===== src/rtl/msrv32_fetch_flush_ctrl.sv =====
// msrv32_fetch_flush_ctrl
// Fetch-side program counter and flush sequencer for a single-issue RV32
// core. After reset it spends one BOOT cycle presenting a NOP, then fetches
// sequentially. A taken branch/jump/trap redirects the PC and inserts
// FLUSH_CYCLES NOP bubbles before fetching resumes at the (word-aligned)
// target.
//
// Optional build feature:
//   MSRV32_FETCH_PERF_EN  - when defined, flush_count_out counts cycles with
//                           flush_out=1 (saturating). When undefined the port
//                           reads constant zero and no counter is built.
module msrv32_fetch_flush_ctrl #(
    parameter logic [31:0] BOOT_ADDR    = 32'h0000_0000,
    parameter int unsigned FLUSH_CYCLES = 2
) (
    input  logic        ms_riscv32_mp_clk_in,
    input  logic        ms_riscv32_mp_rst_in,
    input  logic        instr_hready_in,
    input  logic        stall_in,
    input  logic        redirect_in,
    input  logic [31:0] redirect_pc_in,
    output logic [31:0] pc_out,
    output logic        instr_req_out,
    output logic        flush_out,
    output logic        instr_valid_out,
    output logic        misaligned_out,
    output logic [31:0] flush_count_out
);

    // Bubble counter reload: a value of N-1 yields N FLUSH cycles because
    // the cycle with cnt=0 is itself a bubble.
    localparam logic [3:0] CNT_RELOAD = 4'(FLUSH_CYCLES - 1);

    typedef enum logic [1:0] {
        ST_BOOT  = 2'd0,
        ST_FETCH = 2'd1,
        ST_FLUSH = 2'd2
    } state_t;

    state_t      state_reg;
    state_t      state_next;
    logic [31:0] pc_reg;
    logic [31:0] pc_next;
    logic [3:0]  cnt_reg;
    logic [3:0]  cnt_next;
    logic        misaligned_reg;
    logic        misaligned_next;

    logic        redirect_accept;
    logic [31:0] redirect_target;

    // A redirect only takes effect once the core is running; BOOT ignores it.
    assign redirect_accept = redirect_in &&
                             ((state_reg == ST_FETCH) || (state_reg == ST_FLUSH));

    // Redirect targets are forced to a word boundary; the dropped bits only
    // feed the misalignment flag.
    assign redirect_target = {redirect_pc_in[31:2], 2'b00};

    // State, PC, bubble counter and misalignment flag registers.
    always_ff @(posedge ms_riscv32_mp_clk_in) begin
        if (ms_riscv32_mp_rst_in) begin
            state_reg      <= ST_BOOT;
            pc_reg         <= BOOT_ADDR;
            cnt_reg        <= 4'd0;
            misaligned_reg <= 1'b0;
        end else begin
            state_reg      <= state_next;
            pc_reg         <= pc_next;
            cnt_reg        <= cnt_next;
            misaligned_reg <= misaligned_next;
        end
    end

    // Next-state logic: redirect wins over stall and memory-not-ready.
    always_comb begin
        state_next      = state_reg;
        pc_next         = pc_reg;
        cnt_next        = cnt_reg;
        misaligned_next = 1'b0;

        if (redirect_accept) begin
            state_next      = ST_FLUSH;
            pc_next         = redirect_target;
            cnt_next        = CNT_RELOAD;
            misaligned_next = (redirect_pc_in[1:0] != 2'b00);
        end else begin
            case (state_reg)
                ST_BOOT: begin
                    state_next = ST_FETCH;
                end
                ST_FETCH: begin
                    // Sequential advance wraps naturally at 2^32.
                    if (instr_hready_in && !stall_in) begin
                        pc_next = pc_reg + 32'd4;
                    end
                end
                ST_FLUSH: begin
                    if (cnt_reg == 4'd0) begin
                        state_next = ST_FETCH;
                    end else begin
                        cnt_next = cnt_reg - 4'd1;
                    end
                end
                default: begin
                    state_next = ST_BOOT;
                end
            endcase
        end
    end

    // Output decode: reset shows BOOT values even before the first edge.
    always_comb begin
        flush_out       = 1'b1;
        instr_req_out   = 1'b0;
        instr_valid_out = 1'b0;

        if (!ms_riscv32_mp_rst_in) begin
            case (state_reg)
                ST_FETCH: begin
                    // A stall alone never turns the instruction into a NOP;
                    // it only withholds the valid qualifier.
                    instr_req_out   = 1'b1;
                    flush_out       = !instr_hready_in;
                    instr_valid_out = instr_hready_in && !stall_in;
                end
                default: begin
                    flush_out       = 1'b1;
                    instr_req_out   = 1'b0;
                    instr_valid_out = 1'b0;
                end
            endcase
        end
    end

    assign pc_out         = pc_reg;
    assign misaligned_out = misaligned_reg;

`ifdef MSRV32_FETCH_PERF_EN
    logic [31:0] flush_count_reg;

    // Saturating count of bubble/NOP cycles seen outside reset.
    always_ff @(posedge ms_riscv32_mp_clk_in) begin
        if (ms_riscv32_mp_rst_in) begin
            flush_count_reg <= 32'h0;
        end else if (flush_out && (flush_count_reg != 32'hFFFF_FFFF)) begin
            flush_count_reg <= flush_count_reg + 32'd1;
        end
    end

    assign flush_count_out = flush_count_reg;
`else
    assign flush_count_out = 32'h0;
`endif

endmodule


===== config.mk =====
export PLATFORM = asap7
export DESIGN_NAME = msrv32_fetch_flush_ctrl
export DESIGN_NICKNAME = d
export VERILOG_FILES = /design/src/rtl/msrv32_fetch_flush_ctrl.sv
export SDC_FILE = /design/constraint.sdc
export NUM_CORES = 1
export LEC_CHECK = 0
export ABC_AREA = 1
export BUFFER_PORTS_ARGS = -buffer_cell BUFx2_ASAP7_75t_R
export CORE_MARGIN = 2
export CORE_UTILIZATION = 50
export CORNER = TC
export CTS_CLUSTER_SIZE = 28
export DETAILED_ROUTE_END_ITERATION = 6
export PLACE_DENSITY = 0.78
export RECOVER_POWER = 50
export SETUP_SLACK_MARGIN = 30.0
export SLEW_MARGIN = 20
export SYNTH_ARGS = -nofsm -noshare
export SYNTH_HDL_FRONTEND = slang
export SYNTH_SLANG_ARGS = --single-unit

===== constraint.sdc =====
# times in ps, capacitances in fF
create_clock -name ms_riscv32_mp_clk_in -period 325 [get_ports ms_riscv32_mp_clk_in]
set_input_delay 32.5 -clock ms_riscv32_mp_clk_in [delete_from_list [all_inputs] [get_ports ms_riscv32_mp_clk_in]]
set_output_delay 32.5 -clock ms_riscv32_mp_clk_in [all_outputs]
set_load 10 [all_outputs]

[Word-level counts from Yosys, hierarchy flattened]
Cells that the tools add are included.
Storage, ports and cells
  register bits after elaboration: 39
  bits in latches: 0
  memory bits (writable): 0
  memory bits (read-only): 0
  word-level logic and storage cells: 52
  memories: 0
Operators by class
  add/subtract/negate cells: 2
  $mul: 0
  divide/modulo/power cells: 0
  order comparisons: 0
  eq/ne operators: 6
  shift operators: 0
  multiplexer cells: 15
  bitwise logic cells: 3
  reductions and logical operators: 19
Operators with widths (count)
  $mux 32: 3
  $add 32x3->32 const B: 1
  $reduce_and 2->1: 6
  $mux 1: 9
  $reduce_bool 2->1: 4
  $pmux 2 s3: 1
  $logic_not 4->1: 1
  $mux 2: 2
  $ne 2x2->1 const B: 2
  $reduce_or 2->1: 2
  $sub 4x1->4 const B: 1
  $ne 3x2->1 const B: 1
  $not 1->1: 3
  $eq 2x1->1 const B: 1
  $eq 2x2->1 const B: 1
  $logic_and 1x1->1: 2
  $logic_not 1->1: 2
  $logic_not 2->1: 1
  $ne 2x1->1 const B: 1
  $logic_or 1x1->1: 1

[Longest topological paths before layout]
Gate-level depths: netlist of the first run.
  depth in word-level cells: 5
  gate-level depth with buffers: 9
  mapped depth without buffers: 8

[Worst setup path before layout of the first run]
No wires, ideal clock.
  path type: register to output
  start: reg state_reg[0]
  end: out instr_valid_out
  arrival: 292.6 ps
  required time: 292.5 ps
  setup slack: -0.1 ps
  stages on the path, launching flop included: 6
  cells stage by stage: DFFHQNx1 -> INVx1 -> NAND2x1 -> NOR2x1 -> NAND2x1 -> NOR2x1
Between the ends
  cells in the longest elaborated chain, start to end: 3
Ends and longest elaborated chain
  from (decl): line 40  | state_t state_reg;
  from (signal assigned): line 68  | state_reg <= state_next;
  $eq 2x1->1: line 119  | case (state_reg)
  $mux 1: line 119
  $mux 1: line 118  | if (!ms_riscv32_mp_rst_in) begin
  to (decl): line 25  | output logic instr_valid_out,
No other way between the ends.

[Final worst setup path of the first run]
  start: reg state_reg[0]
  end: reg pc_reg[19], in the netlist pc_out[19]
Between the ends
  cells in the longest elaborated chain, start to end: 5
Ends and longest elaborated chain
  $eq 2x1->1 or $eq 2x2->1 (tied branches): line 54, 88
  $logic_or 1x1->1: line 54  | ((state_reg == ST_FETCH) || (state_reg == ST_FLUSH));
  $logic_and 1x1->1: line 53  | assign redirect_accept = redirect_in &&
  $reduce_bool 2->1 (no line)
  $reduce_and 2->1 (no line)
  to (signal assigned): line 69  | pc_reg <= pc_next;
  to (decl): line 42  | logic [31:0] pc_reg;
Several ways; a longest one is shown, not always the timed one.
A chain may end at the register's enable or synchronous reset.

==> results of run 1 <==
-- how the worst max path moves through the flow --
stage                      start          to  cells past startpoint
floorplan              pc_out[4]  pc_out[20]                      8
global placement    state_reg[0]   pc_out[3]                      7
detailed placement  state_reg[0]  pc_out[15]                      7
CTS                 state_reg[0]   pc_out[9]                      7
global route        state_reg[0]  pc_out[25]                      8
finish              state_reg[0]  pc_out[19]                      8
-- cell families after synthesis --
kind of cell,count (synthesis),share of synthesized area (%)
AND/OR/NAND/NOR,164,34.0
AO/OA/AOI/OAI,109,27.4
buffers and inverters,94,12.8
flip-flops,37,24.2
XOR/XNOR,4,1.44
other,1,0.0981
-- metrics by stage --
step                      cells  hold WS (ps)
after floorplan             442          40.8
after global placement      540          57.6
after detailed placement    540          58.7
after CTS                   555         0.114
after global routing        555        0.0282
final                       555          1.96
-- worst min-delay path, stage by stage --
cell     delay, ps
BUFx2           16
NAND2x1         13
AOI21x1         11
-- synthesized netlist by cell type, drive strengths merged --
library cell,number
BUF,47
OR4,1
AND3,14
AO21,15
AOI21,32
AOI211,3
OA211,3
NAND3,4
AOI22,2
NOR2,53
XOR2,4
NOR3,5
OR2,1
AOI221,2
TIELO,1
DFFHQN,37
INV,47
OR5,1
NAND2,65
OA21,31
AND2,20
OAI21,21
-- what timing repair did --
item                                   CTS  global route
gates resized for setup                  0             2
hold buffers                             8             0
endpoints found under the hold margin    7             0
setup endpoints to repair                0             1
-- layer usage --
layer / GRT usage, % / up-vias / wire [um]
M5: 2.18 / 0 / 46
M6: 0 / 0 / 0
M3: 13.9 / 235 / 486
M2: 15.4 / 1770 / 396
M7: 0 / - / 0
M1: - / 1401 / -
M4: 3.53 / 55 / 134
-- area by class of cell --
class	count	area (sq um)	area share, %
inverter	47	2.11	4.11
tie	34	1.49	2.89
tap	68	1.98	3.86
timing repair buffer	85	6.33	12.3
sequential	37	10.8	21.0
multi-input combinational	277	28.2	54.8
clock buffer	7	0.554	1.08
-- where the power goes --
group / internal (uW) / total (uW) / switching, uW
clock: 24.3 / 68.2 / 43.9
sequential: 146 / 155 / 9.58
combinational: 42.2 / 145 / 103
total: 212 / 368 / 156
==> results.py, run 1 <==
metrics = {
    "setup_path": {
        "reg2reg_slack_ps": 41,
        "crit_buf_inv": 3,
        "startpoint_type": "flip-flop",
        "worstPathRequired_ps": 363,
        "timing.rr.end": "pc_out[19]",
        "cp.arrival_ps": 322,
        "path_cells": "INVx1, NAND2x1, AOI21x1, INVx2, BUFx3, OA21x2, OAI21x1, AOI21x1",
        "rr_startpoint": "state_reg[0]",
        "ff2ff_path_depth": 8,
        "slowest_delay_ps": 65,
        "path_max_fanout": 22,
        "cp_slowest_cell": "DFFHQNx1",
        "crit_type": "flip-flop to flip-flop",
        "endpoint_kind": "flip-flop",
        "path_delay_family": "compound AO/OA/AOI/OAI gates",
        "cpMostUsedCell": "AOI21x1",
    },
    "cells_and_area": {
        "mostFrequentLayoutCells": "BUFx2, NAND2x1, NOR2x1, INVx1, DFFHQNx1",
        "nets": 524,
        "drive_gt1_share_pct": 32.2,
        "n_antenna_cell": 0,
        "fin_util_pct": 59.9,
        "final_common_cell": "BUFx2",
        "fillers": 518,
        "largest_register_ffs": 30,
        "areaGrowthSynthToFinish_pct": 15.3,
        "fin_area_sq_um": 51.4,
    },
    "global_route": {
        "grt_max_degree": 24,
        "grt_pass1_vias": 3469,
        "grt_pass1_wl_um": 1700,
        "grt_usage_pct": 7.20,
        "grt-ovfl-total": 0,
    },
    "logic_synthesis": {
        "synth_area_leader_cell": "DFFHQNx1",
        "synth_top_cell_area_share_pct": 24.2,
        "ys_types": 29,
        "synth_area_sq_um": 44.6,
        "avgSynthCellArea_sq_um": 0.109,
        "yosysWarnings": 1,
        "ys_seq_area_share_pct": 24.2,
        "synth.ff_latch_count": 37,
        "synth.area.top_cells": "DFFHQNx1, NAND2x1, NOR2x1, AOI21x1, OA21x2",
        "synth_cells": 409,
    },
    "routing": {
        "drc": 0,
        "post_drt_wl_per_cell_um": 1.92,
        "wl_um": 1060,
        "vias": 3461,
        "dr.pass1.iters": 4,
        "first_iter_violations": 45,
        "vias_per_cell": 6.24,
        "ant_nets": 0,
    },
    "hold_path": {
        "min_from": "redirect_pc_in[7]",
        "whs_path_depth": 3,
        "hold_path_end": "pc_out[7]",
        "worstHoldPathType": "input port to flip-flop",
    },
    "pwr": {
        "total_leakage_power_uw": 0.0424,
        "cellPowerDensity_nw_per_um2": 7170,
        "total_power_uw": 368,
        "vdd_drop_max_mv": 1.71,
    },
    "die": {
        "ios": 105,
        "row_count": 34,
        "fp.dieH_um": 13.4,
        "core_area_sq_um": 85.8,
        "die_x_um": 13.4,
        "dieArea_sq_um": 181,
        "initial_utilization_pct": 52.0,
    },
    "sta": {
        "clock_skew_ps": 4.83,
        "hold_viol": 0,
        "drv_slew": 0,
        "final.setup.worst_slack_ps": 41.1,
        "rsz0062_at_grt": "yes",
        "worst_pin_slew_ps": 94.1,
        "setup_viol": 0,
        "max_freq_mhz": 3520,
        "finalSetupTns_ps": 0,
        "relSlewSlack_pct": 70.6,
        "period_minus_slack_ps": 284,
        "fin_crit_sh_pct": 87.4,
    },
    "flow_run": {
        "cap_violations": 0,
    },
    "clock_network": {
        "cts_buffer_depth": 2,
        "clk_latency_ps": 53,
        "htreeDepth": 2,
        "clock-sinks": 37,
        "path_clk_slew_ps": 32,
        "cts_setup_buffers": 0,
        "cts_tree": "built",
        "cts_buffers": 5,
        "root_buffer": "BUFx2",
    },
    "placed_design": {
        "gp_congestion": 0.575,
        "dpl.hpwl_um": 877,
        "dpl-instance-area_sq_um": 50.2,
        "post-place-ws_ps": 47.7,
        "place.port_buffers": 70,
    },
    "outcome": {
        "status": "finished, final reports clean",
    },
}
(Power assumes the default switching activity.)
==> run 2, diff against run 1 <==
--- a/config.mk
+++ b/config.mk
@@ -7,12 +7,14 @@
 export LEC_CHECK = 0
 export ABC_AREA = 1
 export BUFFER_PORTS_ARGS = -buffer_cell BUFx2_ASAP7_75t_R
+export CELL_PAD_IN_SITES_DETAIL_PLACEMENT = 2
+export CELL_PAD_IN_SITES_GLOBAL_PLACEMENT = 2
 export CORE_MARGIN = 2
-export CORE_UTILIZATION = 50
+export CORE_UTILIZATION = 31
 export CORNER = TC
 export CTS_CLUSTER_SIZE = 28
 export DETAILED_ROUTE_END_ITERATION = 6
-export PLACE_DENSITY = 0.78
+export PLACE_DENSITY_LB_ADDON = 0.1
 export RECOVER_POWER = 50
 export SETUP_SLACK_MARGIN = 30.0
 export SLEW_MARGIN = 20
==> results.py, run 2 (same netlist as run 1, synthesis figures left out) <==
metrics = {
    "sta": {
        "whs_ps": 3.46,
        "setup_viol": 0,
        "drv_slew": 0,
        "relSlewSlack_pct": 70.8,
        "hold_viol": 0,
        "max_freq_mhz": 3440,
        "fin_crit_sh_pct": 89.4,
        "worst_pin_slew_ps": 93.4,
        "clock_skew_ps": 4.24,
        "period_minus_slack_ps": 291,
        "finalSetupTns_ps": 0,
        "rsz0062_at_grt": "yes",
    },
    "hold_path": {
        "worstHoldPathType": "input port to flip-flop",
    },
    "cells_and_area": {
        "n_antenna_cell": 0,
        "drive_gt1_share_pct": 33.3,
        "largest_register_ffs": 30,
        "areaGrowthSynthToFinish_pct": 18.6,
        "fin_util_pct": 38.2,
        "instances_no_fill": 578,
        "nets": 528,
        "fillers": 971,
        "mostFrequentLayoutCells": "BUFx2, NAND2x1, NOR2x1, INVx1, DFFHQNx1",
        "final_common_cell": "BUFx2",
    },
    "routing": {
        "wl_um": 1280,
        "drc": 0,
        "vias": 3532,
        "vias_per_cell": 6.11,
        "first_iter_violations": 41,
        "ant_nets": 0,
        "dr.pass1.iters": 2,
        "post_drt_wl_per_cell_um": 2.21,
    },
    "die": {
        "ios": 105,
        "initial_utilization_pct": 32.2,
        "core_area_sq_um": 139,
        "fp.dieH_um": 16.0,
        "dieArea_sq_um": 256,
        "die_x_um": 16.0,
        "row_count": 43,
    },
    "setup_path": {
        "startpoint_type": "flip-flop",
        "cp.arrival_ps": 334,
        "endpoint_kind": "flip-flop",
        "crit_type": "flip-flop to flip-flop",
        "worstPathRequired_ps": 368,
        "reg2reg_slack_ps": 34,
        "path_max_fanout": 16,
    },
    "placed_design": {
        "place.port_buffers": 70,
        "placedCellCount": 558,
        "gp_congestion": 0.548,
        "dpl.hpwl_um": 1050,
    },
    "clock_network": {
        "path_clk_slew_ps": 26,
        "htreeDepth": 2,
        "clock-sinks": 37,
        "cts_buffer_depth": 2,
        "clk_latency_ps": 59,
        "cts_tree": "built",
        "root_buffer": "BUFx4",
        "cts_buffers": 5,
    },
    "global_route": {
        "grt_pass1_vias": 3672,
        "grt-ovfl-total": 0,
        "grt_max_degree": 22,
        "grt_usage_pct": 6.05,
        "grt_pass1_wl_um": 1980,
    },
    "outcome": {
        "status": "finished, final reports clean",
    },
    "pwr": {
        "cellPowerDensity_nw_per_um2": 7750,
        "total_power_uw": 410,
        "vdd_drop_max_mv": 2.40,
        "total_leakage_power_uw": 0.0438,
    },
    "flow_run": {
        "cap_violations": 0,
    },
}
## run 2: changes by cell type in the layout (fill, tap and decap cells not counted)
cell	previous run	this run
BUFx10	0	2
BUFx2	84	83
BUFx3	6	5
BUFx4	0	5
BUFx4f	2	0
BUFx6f	0	2
INVx2	1	0
INVx3	0	1
NAND2x1	63	62
NAND2x2	2	3
NOR2x1	51	50
NOR2x2	2	3
## run 2: routing by layer
metal | vias to the layer above | GRT usage, % | wire [um] | part of all wire [%]
M6 | 0 | 0 | 0 | 0
M3 | 151 | 11.2 | 559 | 44
M7 | - | 0 | 0 | 0
M5 | 0 | 2.01 | 60 | 4.7
M2 | 1915 | 13.0 | 538 | 42
M1 | 1410 | - | - | -
M4 | 56 | 3.44 | 118 | 9.2
## run 2: final cells by class
class / count / area (sq um) / share of cell area [%]
Timing Repair Buffer: 89 / 6.71 / 12.7
Clock buffer: 8 / 0.991 / 1.87
Tie cell: 34 / 1.49 / 2.81
Tap cell: 86 / 2.51 / 4.74
Inverter: 47 / 2.13 / 4.03
Sequential cell: 37 / 10.8 / 20.4
Multi-Input combinational cell: 277 / 28.3 / 53.5
## run 2: power breakdown
group          leakage [uW]  switching, uW  internal (uW)
logic                0.0343            104           43.3
registers           0.00820           9.71            146
clock network       0.00128           50.2           56.5
total                0.0438            164            246
## run 2: final timing paths
kind	depth (start not counted)	end	start
max reg2reg	7	pc_out[15]	state_reg[0]
min reg2reg	1	state_reg[0]	state_reg[1]
max	7	pc_out[15]	state_reg[0]
min	2	pc_out[2]	ms_riscv32_mp_rst_in
## run 2: timing repair
item,CTS,global route
gates resized for setup,0,6
pin swaps,0,0
hold endpoints to repair,9,1
gates cloned,0,0
setup buffers,0,0
endpoints found under the setup margin,1,16
hold buffers,10,2
## run 2: worst max-delay path, cell delays in order, from the launching register on
cell and delay [ps]:
DFFHQNx1 63, INVx1 17, NAND2x1 19, NOR3x1 45
NOR2x2 27, BUFx3 43, OR4x1 47, AOI21x1 13
## run 2: through the flow
stage	setup slack (ps)	instance area (sq um)
after floorplan	41.7	46.1
after global placement	42.3	50.9
after detailed placement	31.9	50.9
after CTS	29.6	52.6
after global routing	23.2	52.9
final	34.4	52.9
==> run 3, diff against run 2 <==
--- a/config.mk
+++ b/config.mk
@@ -10,7 +10,7 @@
 export CELL_PAD_IN_SITES_DETAIL_PLACEMENT = 2
 export CELL_PAD_IN_SITES_GLOBAL_PLACEMENT = 2
 export CORE_MARGIN = 2
-export CORE_UTILIZATION = 31
+export CORE_UTILIZATION = 28
 export CORNER = TC
 export CTS_CLUSTER_SIZE = 28
 export DETAILED_ROUTE_END_ITERATION = 6
==> constraint.sdc (replaced) <==
# times in ps, capacitances in fF
create_clock -name ms_riscv32_mp_clk_in -period 260 [get_ports ms_riscv32_mp_clk_in]
set_input_delay 26 -clock ms_riscv32_mp_clk_in [delete_from_list [all_inputs] [get_ports ms_riscv32_mp_clk_in]]
set_output_delay 26 -clock ms_riscv32_mp_clk_in [all_outputs]
set_load 10 [all_outputs]
==> results.py, run 3 (same netlist as run 1, synthesis figures left out) <==
metrics = {
    "clock_network": {
        "root_buffer": "BUFx4",
        "htreeDepth": 2,
        "cts_buffers": 5,
        "cts_buffer_depth": 2,
        "clk_latency_ps": 59,
        "clock-sinks": 37,
        "path_clk_slew_ps": 27,
        "cts_tree": "built",
    },
    "placed_design": {
        "dpl.hpwl_um": 1160,
        "place.port_buffers": 70,
        "placedCellCount": 607,
        "dpl-instance-area_sq_um": 55.1,
        "gp_congestion": 0.555,
        "post-place-ws_ps": -3.92,
    },
    "sta": {
        "worst_pin_slew_ps": 96.0,
        "hold_viol": 0,
        "rsz0062_at_grt": "yes",
        "final.setup.worst_slack_ps": -7.37,
        "relSlewSlack_pct": 70.0,
        "setup_viol": 22,
        "drv_slew": 0,
        "fin_crit_sh_pct": 103,
        "whs_ps": 3.93,
        "max_freq_mhz": 3740,
        "clock_skew_ps": 4.30,
        "period_minus_slack_ps": 267,
        "finalSetupTns_ps": -78.9,
    },
    "die": {
        "fp.dieH_um": 16.6,
        "core_area_sq_um": 156,
        "dieArea_sq_um": 276,
        "die_x_um": 16.6,
        "row_count": 46,
        "ios": 105,
        "initial_utilization_pct": 28.6,
    },
    "routing": {
        "dr.pass1.iters": 3,
        "first_iter_violations": 32,
        "vias_per_cell": 5.88,
        "ant_nets": 0,
        "vias": 3797,
        "drc": 0,
        "wl_um": 1430,
        "post_drt_wl_per_cell_um": 2.21,
    },
    "hold_path": {
        "worstHoldPathType": "input port to flip-flop",
    },
    "outcome": {
        "status": "finished, violations left",
        "violations": "negative setup slack",
    },
    "cells_and_area": {
        "largest_register_ffs": 30,
        "fin_area_sq_um": 61.0,
        "n_antenna_cell": 0,
        "drive_gt1_share_pct": 42.2,
        "areaGrowthSynthToFinish_pct": 36.8,
        "fillers": 1054,
        "nets": 590,
        "final_common_cell": "BUFx2",
        "mostFrequentLayoutCells": "BUFx2, NAND2x1, BUFx3, NOR2x1, INVx1",
        "instances_no_fill": 646,
    },
    "setup_path": {
        "reg2reg_slack_ps": -7,
        "startpoint_type": "flip-flop",
        "path_max_fanout": 10,
        "cpMostUsedCell": "AOI21x1",
        "worstPathRequired_ps": 308,
        "path_cells": "INVx2, NAND2x2, BUFx6f, AOI21x1, NOR2x2, INVx4, AND3x1, NAND2x1, AOI21x1",
        "cp_slowest_cell": "DFFHQNx1",
        "cp.arrival_ps": 315,
        "endpoint_kind": "flip-flop",
        "crit_type": "flip-flop to flip-flop",
        "slowest_delay_ps": 60,
    },
    "global_route": {
        "grt_pass1_vias": 3966,
        "grt_usage_pct": 6.20,
        "grt_pass1_wl_um": 2180,
        "grt-ovfl-total": 0,
        "grt_max_degree": 22,
    },
    "pwr": {
        "total_leakage_power_uw": 0.0607,
        "cellPowerDensity_nw_per_um2": 9670,
        "vdd_drop_max_mv": 3.26,
    },
    "flow_run": {
        "cap_violations": 0,
    },
}
-- run 3: changes by cell type in the layout (fill, tap and decap cells not counted), moves of 2 or more --
cell	delta
BUFx4f	+3
BUFx2	-14
BUFx6f	+21
INVx1	-7
BUFx12f	+2
BUFx3	+48
INVx2	+6
-- run 3: timing repair --
action	in CTS	in global routing
endpoints found under the setup margin	43	54
cloned	1	2
setup buffers	8	8
hold endpoints to repair	11	0
hold buffers	12	0
gates resized for setup	31	45
pin swaps	5	17
-- run 3: metrics by stage --
step / power (uW) / util, %
4_1_cts: 580 / 37.9
3_3_place_gp: 399 / 35.4
2_1_floorplan: 363 / -
3_5_place_dp: 400 / 35.4
5_1_grt: 607 / 39.2
6_report: 589 / 39.2
-- run 3: final cells by class --
class | instances | area [sq um] | share of cell area [%]
sequential | 37 | 10.8 | 17.7
inverter | 47 | 2.27 | 3.73
clock buffer | 8 | 1.36 | 2.22
timing repair buffer | 150 | 13.9 | 22.8
tap | 92 | 2.68 | 4.40
tie | 34 | 1.49 | 2.44
multi-input combinational | 277 | 28.4 | 46.6
timing repair inverter | 1 | 0.0875 | 0.144
-- run 3: final timing paths --
kind,end,startpoint,depth (start not counted)
hold / removal,pc_out[7],redirect_pc_in[7],4
setup / recovery,pc_out[13],state_reg[0],9
hold reg to reg,state_reg[0],state_reg[1],1
setup reg to reg,pc_out[13],state_reg[0],9
-- run 3: layer usage --
| metal | wire length [um] | part of all wire, % | track usage (%) |
|---|---|---|---|
| M7 | 0 | 0 | 0 |
| M6 | 0 | 0 | 0 |
| M5 | 61 | 4.3 | 1.80 |
| M4 | 109 | 7.6 | 2.91 |
| M3 | 705 | 49 | 12.8 |
| M2 | 549 | 39 | 12.5 |
-- run 3: critical path: cells and delay by family (launching register included) --
| kind | cells | cell delay [ps] |
|---|---|---|
| simple gates | 4 | 89 |
| buf+inv | 3 | 61 |
| flops | 1 | 60 |
| compound gates | 2 | 40 |
-- run 3: power by group --
part           switching, uW  internal, uW
clock network           65.8           105
registers               10.4           182
logic                    143          83.0
